===== config.mk =====
export PLATFORM = asap7
export DESIGN_NAME = goa_spi_loader
export DESIGN_NICKNAME = d
export VERILOG_FILES = /design/src/rtl/goa_loader_pkg.sv /design/src/rtl/goa_sync_edge.sv /design/src/rtl/goa_spi_loader.sv
export SDC_FILE = /design/constraint.sdc
export NUM_CORES = 1
export LEC_CHECK = 0
export ABC_AREA = 0
export BUFFER_PORTS_ARGS = -buffer_cell BUFx3_ASAP7_75t_R
export CORE_MARGIN = 1
export CORE_UTILIZATION = 31
export CORNER = WC
export DETAILED_ROUTE_END_ITERATION = 10
export PLACE_DENSITY = 0.5
export SLEW_MARGIN = 20
export SYNTH_ARGS = -nofsm -noshare
export SYNTH_HDL_FRONTEND = slang
export SYNTH_SLANG_ARGS = --single-unit

===== constraint.sdc =====
# times in ps, capacitances in fF
create_clock -name clk -period 535 [get_ports clk]
set_input_delay 107 -clock clk [delete_from_list [all_inputs] [get_ports clk]]
set_output_delay 107 -clock clk [all_outputs]
set_load 2 [all_outputs]

===== src/rtl/goa_loader_pkg.sv =====
// Shared types and frame geometry for the GOA SPI configuration loader.
// GOA_LOADER_PARITY_EN appends an odd-parity bit to every frame.
package goa_loader_pkg;

    typedef enum logic [1:0] {
        ST_IDLE,
        ST_CMD,
        ST_DATA,
        ST_COMMIT
    } state_t;

    localparam logic RW_WRITE = 1'b1;

`ifdef GOA_LOADER_PARITY_EN
    localparam int PARITY_BITS = 1;
`else
    localparam int PARITY_BITS = 0;
`endif

    function automatic int frame_bits(input int aw, input int dw);
        return 1 + aw + dw + PARITY_BITS;
    endfunction

    localparam int DEF_FRAME_LEN = frame_bits(7, 8);

endpackage


===== src/rtl/goa_sync_edge.sv =====
// Multi-stage synchroniser for one asynchronous pin, with rise/fall pulses
// derived from the synchronised level.
module goa_sync_edge #(
    parameter int STAGES = 2
) (
    input  logic clk,
    input  logic rst,
    input  logic din,
    output logic level,
    output logic rise,
    output logic fall
);

    logic [STAGES-1:0] sync_reg;
    logic              prev_reg;

    // Chain resets low so a pin already low at reset release produces no edge.
    always_ff @(posedge clk or posedge rst) begin
        if (rst) begin
            sync_reg <= '0;
            prev_reg <= 1'b0;
        end else begin
            sync_reg <= {sync_reg[STAGES-2:0], din};
            prev_reg <= sync_reg[STAGES-1];
        end
    end

    assign level = sync_reg[STAGES-1];
    assign rise  = sync_reg[STAGES-1] & ~prev_reg;
    assign fall  = ~sync_reg[STAGES-1] & prev_reg;

endmodule


===== src/rtl/goa_spi_loader.sv =====
// SPI mode-0 frame deserialiser issuing register writes/reads to the GOA core.
// Define GOA_LOADER_PARITY_EN for a trailing odd-parity bit on each frame.
module goa_spi_loader
    import goa_loader_pkg::*;
#(
    parameter int ADDR_WIDTH  = 7,
    parameter int DATA_WIDTH  = 8,
    parameter int SYNC_STAGES = 2
) (
    input  logic                  clk,
    input  logic                  rst,
    input  logic                  spi_sclk_in,
    input  logic                  spi_cs_n_in,
    input  logic                  spi_mosi_in,
    output logic                  spi_miso_out,
    output logic                  spi_miso_oe,
    output logic [ADDR_WIDTH-1:0] reg_addr,
    output logic [DATA_WIDTH-1:0] reg_wdata,
    output logic                  reg_wr_valid,
    input  logic                  reg_wr_ready,
    output logic                  reg_rd_req,
    input  logic [DATA_WIDTH-1:0] reg_rdata,
    output logic                  overrun,
    output logic                  parity_err
);

    localparam int CMD_BITS  = 1 + ADDR_WIDTH;
    localparam int FRAME_LEN = frame_bits(ADDR_WIDTH, DATA_WIDTH);
    localparam int DATA_SH   = DATA_WIDTH + PARITY_BITS;
    localparam int SH_W      = (CMD_BITS > DATA_SH) ? CMD_BITS : DATA_SH;
    localparam int CNT_W     = $clog2(FRAME_LEN + 1);

    // Pin index: 0 = SCLK, 1 = CS_n, 2 = MOSI.
    logic [2:0] pin_in, pin_lvl, pin_rise, pin_fall;
    assign pin_in = {spi_mosi_in, spi_cs_n_in, spi_sclk_in};

    generate
        for (genvar gi = 0; gi < 3; gi++) begin : g_pin
            goa_sync_edge #(.STAGES(SYNC_STAGES)) u_sync (
                .clk   (clk),
                .rst   (rst),
                .din   (pin_in[gi]),
                .level (pin_lvl[gi]),
                .rise  (pin_rise[gi]),
                .fall  (pin_fall[gi])
            );
        end
    endgenerate

    logic sclk_rise, sclk_fall, cs_rise, cs_fall, mosi;
    assign sclk_rise = pin_rise[0];
    assign sclk_fall = pin_fall[0];
    assign cs_rise   = pin_rise[1];
    assign cs_fall   = pin_fall[1];
    assign mosi      = pin_lvl[2];

    logic unused_pins;
    assign unused_pins = ^{pin_lvl[1:0], pin_rise[2], pin_fall[2]};

    state_t                state_reg;
    logic [CNT_W-1:0]      cnt_reg;
    logic [SH_W-2:0]       sh_reg;
    logic                  rw_reg;
    logic                  rd_wait_reg;
    logic [ADDR_WIDTH-1:0] addr_hold_reg;
    logic [DATA_WIDTH-1:0] wdata_hold_reg;
    logic [DATA_WIDTH-2:0] miso_sh_reg;
    logic                  parity_err_reg;
    logic                  commit_ok;

    logic [SH_W-1:0]       sh_next;
    logic                  wr_held;
    assign sh_next = {sh_reg, mosi};
    assign wr_held = reg_wr_valid & ~reg_wr_ready;

`ifdef GOA_LOADER_PARITY_EN
    logic par_reg, frame_ok_reg;

    // Running XOR of every received bit; odd parity means the total is 1.
    always_ff @(posedge clk or posedge rst) begin
        if (rst) begin
            par_reg      <= 1'b0;
            frame_ok_reg <= 1'b0;
        end else begin
            if (state_reg == ST_IDLE)
                par_reg <= 1'b0;
            else if (sclk_rise && (state_reg == ST_CMD || state_reg == ST_DATA))
                par_reg <= par_reg ^ mosi;
            if (sclk_rise && state_reg == ST_DATA && cnt_reg == CNT_W'(FRAME_LEN - 1))
                frame_ok_reg <= par_reg ^ mosi;
        end
    end
    assign commit_ok = frame_ok_reg;
`else
    assign commit_ok = 1'b1;
`endif

    assign parity_err = parity_err_reg;

    always_ff @(posedge clk or posedge rst) begin
        if (rst) begin
            state_reg      <= ST_IDLE;
            cnt_reg        <= '0;
            sh_reg         <= '0;
            rw_reg         <= 1'b0;
            rd_wait_reg    <= 1'b0;
            addr_hold_reg  <= '0;
            wdata_hold_reg <= '0;
            miso_sh_reg    <= '0;
            spi_miso_out   <= 1'b0;
            spi_miso_oe    <= 1'b0;
            reg_addr       <= '0;
            reg_wdata      <= '0;
            reg_wr_valid   <= 1'b0;
            reg_rd_req     <= 1'b0;
            overrun        <= 1'b0;
            parity_err_reg <= 1'b0;
        end else begin
            reg_rd_req  <= 1'b0;
            rd_wait_reg <= reg_rd_req;
            if (reg_wr_valid && reg_wr_ready)
                reg_wr_valid <= 1'b0;

            // Read data arrives the cycle after the strobe; present its MSB at once.
            if (rd_wait_reg && state_reg == ST_DATA) begin
                miso_sh_reg  <= reg_rdata[DATA_WIDTH-2:0];
                spi_miso_out <= reg_rdata[DATA_WIDTH-1];
                spi_miso_oe  <= 1'b1;
            end

            case (state_reg)
                ST_IDLE: begin
                    if (cs_fall) begin
                        state_reg <= ST_CMD;
                        cnt_reg   <= '0;
                    end
                end
                ST_CMD: begin
                    if (sclk_rise) begin
                        sh_reg  <= sh_next[SH_W-2:0];
                        cnt_reg <= cnt_reg + 1'b1;
                        if (cnt_reg == CNT_W'(CMD_BITS - 1)) begin
                            state_reg     <= ST_DATA;
                            rw_reg        <= sh_next[CMD_BITS-1];
                            addr_hold_reg <= sh_next[ADDR_WIDTH-1:0];
                            // Keep the presented address stable under a held write.
                            if (!wr_held)
                                reg_addr <= sh_next[ADDR_WIDTH-1:0];
                            if (sh_next[CMD_BITS-1] != RW_WRITE)
                                reg_rd_req <= 1'b1;
                        end
                    end
                end
                ST_DATA: begin
                    if (sclk_rise) begin
                        sh_reg  <= sh_next[SH_W-2:0];
                        cnt_reg <= cnt_reg + 1'b1;
                        if (cnt_reg == CNT_W'(FRAME_LEN - 1)) begin
                            if (rw_reg == RW_WRITE) begin
                                state_reg      <= ST_COMMIT;
                                wdata_hold_reg <= sh_next[PARITY_BITS +: DATA_WIDTH];
                            end else begin
                                state_reg    <= ST_IDLE;
                                spi_miso_oe  <= 1'b0;
                                spi_miso_out <= 1'b0;
                            end
                        end
                    end else if (sclk_fall && rw_reg != RW_WRITE && cnt_reg > CNT_W'(CMD_BITS)) begin
                        // The falling edge before the first data rise keeps the MSB on the pin.
                        spi_miso_out <= miso_sh_reg[DATA_WIDTH-2];
                        miso_sh_reg  <= miso_sh_reg << 1;
                    end
                end
                ST_COMMIT: begin
                    state_reg <= ST_IDLE;
                    if (!commit_ok) begin
                        parity_err_reg <= 1'b1;
                    end else if (reg_wr_valid) begin
                        overrun <= 1'b1;
                    end else begin
                        reg_wr_valid <= 1'b1;
                        reg_addr     <= addr_hold_reg;
                        reg_wdata    <= wdata_hold_reg;
                    end
                end
                default: state_reg <= ST_IDLE;
            endcase

            if (cs_rise && state_reg != ST_IDLE) begin
                state_reg    <= ST_IDLE;
                spi_miso_oe  <= 1'b0;
                spi_miso_out <= 1'b0;
            end
        end
    end

endmodule


==> flow_metrics.tcl, run 1 <==
set metrics [dict create \
    period_share_pct 84.5 \
    required_ps 591 \
    power_frac_clock_pct 41.7 \
    clk_latency_ps 90 \
    cp_max_fo 14 \
    grt_pass1_wl_mm 1.35 \
    dieArea_sq_um 202 \
    cpMaxStageDelayCell "DFFASRHQNx1" \
    cts_tree "built" \
    grt_max_degree 49 \
    worstHoldPathType "in -> reg" \
    worstSetupEndpointType "flop" \
    first_global_vias 2715 \
    core-area_sq_um 144 \
    path_class "reg -> reg" \
    synth_flop_cell "DFFASRHQNx1" \
    yosys.area_share.simple_pct 18.4 \
    numCtsBuffers 9 \
    cts_root_buffer "BUFx4" \
    critPathArrivalTime_ps 508 \
    post-layout-total-power_mw 0.225 \
    clock_sinks 66 \
    async_flop_share_pct 100 \
    htreeDepth 3 \
    num_io_pins 35 \
    hold_viol_final 0 \
    die_h_microns 14.2 \
    comb_power_share_pct 12.7 \
    ys_seq_elements 66 \
    fin_nets 414 \
    synthAdderAreaFrac_pct 0 \
    crit_chain "INVx1 -> AND3x1 -> NAND2x1 -> OA211x2 -> AOI21x1" \
    yosys_warnings 1 \
    power.leakage_nw 606 \
    pwr-share-seq_pct 45.6 \
    slowest_delay_ps 136 \
    syn_area_sq_um 46.2 \
    power.density_nw_per_um2 4010 \
    wl_m4_microns 48 \
    tightest_slew_ps 226 \
    cts_setup_buffers 0 \
    cts_resized 0 \
    switching_power_mw 0.0658 \
    vdd_drop_max_v 0.00115 \
    place.gp.congestion 0.523 \
    cap_viol_max_count 0 \
    grt_setup_unrepaired "no" \
    syn2layout_area_growth_pct 21.6 \
    whs_ps 11.7 \
    dp_hpwl_microns 612 \
    switching_share_pct 29.2 \
    routedWlPerCell_microns 1.69 \
    die_x_microns 14.2 \
    period_minus_slack_ps 452 \
    avgViaCountPerCell 6.02 \
    dr.pass1.iters 3 \
    finalSetupViolCount 0 \
    outcome "finished, final reports clean" \
    maxSlewViolCount 0 \
    worstSetupStartpointType "flop" \
    io_buffers 33 \
    antennaDiodeCount 0 \
    syn_inst 296 \
    p_int_mw 0.159 \
    ant_nets 0 \
    avgSynthCellArea_sq_um 0.156 \
    drc 0 \
    rows 44 \
    clock_path_buffers 2 \
    grt_overflow 0 \
    clkTransAtPathRegs_ps 31 \
    final_layout_size_suffix_gt1_share_pct 29.2 \
    grt_usage_pct 5.44 \
    fmax_mhz 2210 \
    fin_setup_tns_ps 0 \
    synth_compound_area_share_pct 21.6 \
    postCtsHoldBufs 0 \
    synth_comb_area_leader "compound AO/OA/AOI/OAI gates" \
    wl_m3_microns 379 \
    wl_microns 833 \
    clock_skew_ps 5.26 \
    vias 2962 \
    drt_iter0_markers 62 \
    seq_area_frac_synth_pct 54.2 \
    initial_utilization_pct 32.0 \
    synth_xor_area_share_pct 0 \
    slew_headroom_pct 29.3 \
    wl_m2_microns 373 \
    ys_types 30 \
]
synth_stat cells (3+ instances only):
library cell / n / area, sq um
INVx1: 37 / 1.62
AOI21x1: 38 / 4.43
NOR2x1: 4 / 0.350
OR5x1: 3 / 0.350
BUFx2: 6 / 0.437
AND3x1: 16 / 1.40
BUFx3: 4 / 0.350
AND2x2: 35 / 3.06
OA211x2: 10 / 1.17
OAI21x1: 10 / 1.17
OR4x1: 3 / 0.306
OR2x2: 9 / 0.787
NAND2x1: 16 / 1.40
DFFASRHQNx1: 66 / 25.0
OR3x1: 5 / 0.437
AO21x1: 12 / 1.05
OA21x2: 5 / 0.510
path summary, 6_finish.rpt:
path                                        startpoint                     endpoint  slack (ps)  cells after the start
setup / recovery                          state_reg[1]               miso_sh_reg[2]          83                      5
hold / removal                             spi_mosi_in  g_pin[2].u_sync.sync_reg[0]          12                      1
setup reg to reg                          state_reg[1]               miso_sh_reg[2]          83                      5
hold reg to reg            g_pin[2].u_sync.sync_reg[0]  g_pin[2].u_sync.sync_reg[1]          67                      1
max in group asynchronous                          rst                   cnt_reg[4]         341                      3
min in group asynchronous                          rst            wdata_hold_reg[5]          66                      2
stage by stage:
| step | instance area [sq um] | worst slack [ps] | std cells | utilization (%) |
|---|---|---|---|---|
| floorplan | 49.0 | 104 | 361 | - |
| global placement | 54.1 | 89.2 | 477 | 37.5 |
| detailed placement | 54.1 | 87.1 | 477 | 37.5 |
| CTS | 56.1 | 81.9 | 492 | 38.9 |
| global route | 56.1 | 60.9 | 492 | 38.9 |
| finish | 56.1 | 83.0 | 492 | 38.9 |
per-layer routing:
layer  vias to the layer above  part of all wire, %  track usage, %
M3                         102                   45            9.60
M7                           -                    0               0
M2                        1696                   45            13.1
M4                          32                  5.8            1.58
M5                           0                  3.8            2.64
M6                           0                    0               0
M1                        1132                    -               -
power by group through the flow:
| stage | clock (mW) | combinational (mW) | sequential (mW) |
|---|---|---|---|
| 6_report | 0.0939 | 0.0285 | 0.103 |
| 5_1_grt | 0.0997 | 0.0305 | 0.104 |
| 4_1_cts | 0.0957 | 0.0286 | 0.103 |
| 3_5_place_dp | 0 | 0.0285 | 0.105 |
| 3_3_place_gp | 0 | 0.0284 | 0.105 |
| 2_1_floorplan | 0 | 0.0245 | 0.102 |
cell type report:
cell class	instances	area (sq um)
tap	88	2.57
multi-input combinational	179	18.5
sequential	66	25.0
clock buffer	15	2.03
timing repair buffer	39	3.40
inverter	38	1.71
fill	712	88.2
tie	67	2.93
cells in the final DEF (no fill, tap or decap), types with 2 or more instances in the layout:
cell type | Yosys | routed
OR2x2 | 9 | 9
AOI21x1 | 38 | 38
AND3x1 | 16 | 16
BUFx8 | 0 | 4
OA211x2 | 10 | 10
BUFx3 | 4 | 33
AO21x1 | 12 | 12
OAI21x1 | 10 | 10
AO32x1 | 2 | 2
NAND2x1 | 16 | 16
AOI211x1 | 2 | 2
AO221x1 | 2 | 2
INVx1 | 37 | 36
BUFx10 | 0 | 2
OR4x1 | 3 | 3
AND2x2 | 35 | 35
BUFx4 | 0 | 9
OR5x1 | 3 | 3
TIEHIx1 | 1 | 66
AO22x1 | 2 | 2
OA21x2 | 5 | 5
DFFASRHQNx1 | 66 | 66
OR3x1 | 5 | 5
BUFx2 | 6 | 5
NOR2x1 | 4 | 4
logic make-up after synthesis:
logic type,after synthesis
and+or+nand+nor,93
AOI/OAI and AO/OA,86
DFF,66
buffers and inverters,49
other,2
critical path, delay by kind of cell, from the launching register on:
| family | cells | cell delay (ps) |
|---|---|---|
| AND/OR/NAND/NOR | 2 | 143 |
| buffers and inverters | 1 | 55 |
| flip-flops | 1 | 136 |
| AO/OA/AOI/OAI | 2 | 83 |
Power figures use the tool's default switching activity.
==> run 2: changes to the inputs <==
--- a/config.mk
+++ b/config.mk
@@ -11,7 +11,7 @@
 export CORE_UTILIZATION = 31
 export CORNER = WC
 export DETAILED_ROUTE_END_ITERATION = 10
-export PLACE_DENSITY = 0.5
+export PLACE_DENSITY = 0.52
 export SLEW_MARGIN = 20
 export SYNTH_ARGS = -nofsm -noshare
 export SYNTH_HDL_FRONTEND = slang
==> constraint.sdc (replaced) <==
# times in ps, capacitances in fF
create_clock -name clk -period 410 [get_ports clk]
set_input_delay 82 -clock clk [delete_from_list [all_inputs] [get_ports clk]]
set_output_delay 82 -clock clk [all_outputs]
set_load 2 [all_outputs]
==> flow_metrics.tcl, run 2 (synthesis gave the netlist of run 1 again) <==
set metrics [dict create \
    dieArea_sq_um 202 \
    dp_slack_ps 3.67 \
    initial_utilization_pct 32.0 \
    num_io_pins 35 \
    required_ps 468 \
    drc 0 \
    core-area_sq_um 144 \
    drt_iter0_markers 93 \
    outcome "finished, final reports clean" \
    hold_viol_final 0 \
    routedWlPerCell_microns 1.67 \
    worstSetupStartpointType "flop" \
    power.leakage_nw 646 \
    slew_headroom_pct 62.8 \
    cp.depth 4 \
    power.density_nw_per_um2 5070 \
    finalInstanceArea_sq_um 57.8 \
    path_buf_inv 0 \
    worstHoldPathType "in -> reg" \
    cts_root_buffer "BUFx4" \
    cts_setup_buffers 0 \
    dp.cells 493 \
    io_buffers 33 \
    grt_pass1_wl_mm 1.40 \
    final_cell_mix "DFFASRHQNx1 (66), TIEHIx1 (66), AOI21x1 (38)" \
    syn2layout_area_growth_pct 25.3 \
    worstSetupEndpointType "flop" \
    reg2regPathDepth 4 \
    path_class "reg -> reg" \
    ant_nets 0 \
    vias 3046 \
    clkTransAtPathRegs_ps 32 \
    die_h_microns 14.2 \
    cts_tree "built" \
    dr.pass1.iters 3 \
    grt_max_degree 48 \
    crit_chain "OR4x1 -> OR5x2 -> AND2x2 -> AOI21x1" \
    finalSetupViolCount 0 \
    maxSlewViolCount 0 \
    numCtsBuffers 9 \
    critPathArrivalTime_ps 456 \
    period_minus_slack_ps 398 \
    vdd_drop_max_v 0.00153 \
    place.gp.congestion 0.528 \
    final_cells 513 \
    wl_microns 857 \
    final_layout_size_suffix_gt1_share_pct 33.6 \
    worst_slack_ps 11.9 \
    avgViaCountPerCell 5.94 \
    clock_sinks 66 \
    htreeDepth 3 \
    die_x_microns 14.2 \
    first_global_vias 2842 \
    tightest_slew_ps 119 \
    grt_usage_pct 5.66 \
    placed_area_sq_um 55.4 \
    cp_max_fo 8 \
    antennaDiodeCount 0 \
    fin_setup_tns_ps 0 \
    slowest_delay_ps 112 \
    clock_skew_ps 5.33 \
    cpMaxStageDelayCell "OR5x2" \
    min_path_cells 2 \
    clock_path_buffers 2 \
    cap_viol_max_count 0 \
    period_share_pct 97.1 \
    clk_latency_ps 90 \
    grt_setup_unrepaired "no" \
    dp_hpwl_microns 631 \
    fin_nets 434 \
    cpLargestDelayFamily "simple AND/OR/NAND/NOR gates" \
    rows 44 \
    fmax_mhz 2510 \
    grt_overflow 0 \
]
-- run 2: cell count changes in the layout (fill, tap and decap cells not counted), sizes merged --
cell	change
BUF	+21
-- run 2: layer usage --
| layer | wire length, microns | vias to the layer above | GRT usage [%] |
|---|---|---|---|
| M6 | 0 | 0 | 0 |
| M1 | - | 1173 | - |
| M7 | 0 | - | 0 |
| M4 | 48 | 32 | 1.46 |
| M3 | 395 | 118 | 9.94 |
| M2 | 378 | 1723 | 13.7 |
| M5 | 35 | 0 | 2.93 |
-- run 2: final cells by class --
type,count,area (sq um)
timing repair buffer,59,5.04
multi-input combinational,179,18.6
fill,746,86.5
clock buffer,16,2.00
tie,67,2.93
inverter,38,1.71
tap,88,2.57
sequential,66,25.0
-- run 2: per-stage QoR --
step	utilization (%)	total power [mW]	hold WS, ps
floorplan	-	0.166	63.1
global placement	38.4	0.176	67.5
finish	40.1	0.293	12.5
global route	40.1	0.305	2.60
CTS	40.0	0.296	1.88
detailed placement	38.4	0.176	67.7
-- run 2: worst paths after layout --
kind	start	endpoint	slack (ps)
setup / recovery	cnt_reg[3]	wdata_hold_reg[3]	12
hold / removal	spi_mosi_in	g_pin[2].u_sync.sync_reg[0]	12
setup reg to reg	cnt_reg[3]	wdata_hold_reg[3]	12
hold reg to reg	g_pin[0].u_sync.sync_reg[0]	g_pin[0].u_sync.sync_reg[1]	64
max in group asynchronous	rst	addr_hold_reg[4]	252
min in group asynchronous	rst	overrun	31
-- run 2: repair_timing --
item                                    CTS  global route
gates resized for setup                   1             3
pin swaps                                 0             0
hold buffers                              3             1
hold endpoints to repair                  3             6
endpoints found under the setup margin    2            20
-- run 2: power breakdown --
part / switching, mW / total (mW) / internal (mW) / leakage, nW
clock network: 0.0504 / 0.120 / 0.0695 / 35.1
registers: 0.0161 / 0.134 / 0.118 / 148
logic: 0.0204 / 0.0390 / 0.0181 / 464
==> run 3: changes to the inputs <==
--- a/config.mk
+++ b/config.mk
@@ -11,7 +11,7 @@
 export CORE_UTILIZATION = 31
 export CORNER = WC
 export DETAILED_ROUTE_END_ITERATION = 10
-export PLACE_DENSITY = 0.52
+export PLACE_DENSITY = 0.5
 export SLEW_MARGIN = 20
 export SYNTH_ARGS = -nofsm -noshare
 export SYNTH_HDL_FRONTEND = slang
==> constraint.sdc (replaced) <==
# times in ps, capacitances in fF
create_clock -name clk -period 450 [get_ports clk]
set_input_delay 90 -clock clk [delete_from_list [all_inputs] [get_ports clk]]
set_output_delay 90 -clock clk [all_outputs]
set_load 2 [all_outputs]
==> flow_metrics.tcl, run 3 (synthesis gave the netlist of run 1 again) <==
set metrics [dict create \
    cap_viol_max_count 0 \
    dp_slack_ps 24.2 \
    grt_overflow 0 \
    vdd_drop_max_v 0.00133 \
    critPathArrivalTime_ps 509 \
    cts_resized 0 \
    cts_root_buffer "BUFx4" \
    antennaDiodeCount 0 \
    die_x_microns 14.2 \
    cp_max_fo 7 \
    dr.pass1.iters 3 \
    path_class "reg -> reg" \
    finalSetupViolCount 0 \
    required_ps 532 \
    wl_m3_microns 377 \
    wl_m4_microns 59 \
    clk_latency_ps 91 \
    period_share_pct 94.8 \
    dieArea_sq_um 202 \
    first_global_vias 2824 \
    routedWlPerCell_microns 1.66 \
    dp_hpwl_microns 633 \
    die_h_microns 14.2 \
    core-area_sq_um 144 \
    period_minus_slack_ps 427 \
    power.density_nw_per_um2 4690 \
    io_buffers 33 \
    final_cell_mix "DFFASRHQNx1 (66), TIEHIx1 (66), AOI21x1 (38)" \
    cts_setup_buffers 0 \
    wl_m2_microns 364 \
    cts_tree "built" \
    worstHoldPathType "in -> reg" \
    slew_headroom_pct 42.5 \
    nFillCells 750 \
    num_io_pins 35 \
    fin_nets 425 \
    outcome "finished, final reports clean" \
    power.leakage_nw 626 \
    drc 0 \
    clkTransAtPathRegs_ps 33 \
    worst_slack_ps 23.2 \
    ant_nets 0 \
    hold_viol_final 0 \
    drt_iter0_markers 46 \
    finish.utilization_pct 39.5 \
    rows 44 \
    grt_max_degree 40 \
    clock_path_buffers 2 \
    clock_sinks 66 \
    clock_skew_ps 6.25 \
    place.gp.congestion 0.525 \
    initial_utilization_pct 32.0 \
    worstSetupEndpointType "flop" \
    syn2layout_area_growth_pct 23.5 \
    maxSlewViolCount 0 \
    worstSetupStartpointType "flop" \
    fin_setup_tns_ps 0 \
    grt_usage_pct 5.59 \
    numCtsBuffers 9 \
    grt_setup_unrepaired "no" \
    post-layout-total-power_mw 0.267 \
    grt_pass1_wl_mm 1.40 \
    final_layout_size_suffix_gt1_share_pct 31.3 \
    vias 3000 \
    fmax_mhz 2340 \
    htreeDepth 3 \
    wl_microns 839 \
    avgViaCountPerCell 5.95 \
    tightest_slew_ps 184 \
]
[run 3: worst paths after layout]
check,startpoint,endpoint,slack (ps),depth (start not counted)
setup / recovery,cnt_reg[2],reg_addr[4],23,6
hold / removal,spi_mosi_in,g_pin[2].u_sync.sync_reg[0],20,2
setup reg to reg,cnt_reg[2],reg_addr[4],23,6
hold reg to reg,g_pin[2].u_sync.sync_reg[0],g_pin[2].u_sync.sync_reg[1],67,1
max in group asynchronous,rst,rd_wait_reg,287,3
min in group asynchronous,rst,reg_wdata[7],35,2
[run 3: metrics by stage]
stage | hold WS, ps | cell area (sq um) | std cells
final | 20.0 | 57.0 | 504
after global routing | 9.93 | 57.0 | 504
after CTS | 15.4 | 57.0 | 504
after detailed placement | 67.6 | 54.7 | 485
after global placement | 67.5 | 54.7 | 485
after floorplan | 67.2 | 49.0 | 361
[run 3: metal layers]
layer	GRT usage, %	part of all wire (%)	up-vias
M4	1.76	7.0	33
M6	0	0	0
M1	-	-	1155
M7	0	0	-
M3	9.67	45	109
M5	2.87	4.5	0
M2	13.4	43	1703
[run 3: timing repair]
action,4_1_cts,5_1_grt
endpoints found under the setup margin,0,0
hold buffers,3,0
hold endpoints to repair,3,0
[run 3: cell type report]
type | count | area [sq um] | share of cell area (%)
sequential | 66 | 25.0 | 43.9
multi-input combinational | 179 | 18.5 | 32.4
timing repair buffer | 50 | 4.27 | 7.49
tie | 67 | 2.93 | 5.14
tap | 88 | 2.57 | 4.50
clock buffer | 14 | 1.88 | 3.30
inverter | 38 | 1.71 | 2.99
clock inverter | 2 | 0.160 | 0.281
[run 3: worst max-delay path: stages (launching register included)]
cell and delay (ps):
DFFASRHQNx1 117, OR3x1 59, BUFx2 37, INVx1 22
AND5x2 62, AO32x1 88, OAI21x1 29
[run 3: power breakdown]
group	total, mW	internal, mW	switching [mW]
sequential	0.123	0.107	0.0151
clock	0.111	0.0630	0.0478
combinational	0.0339	0.0158	0.0177
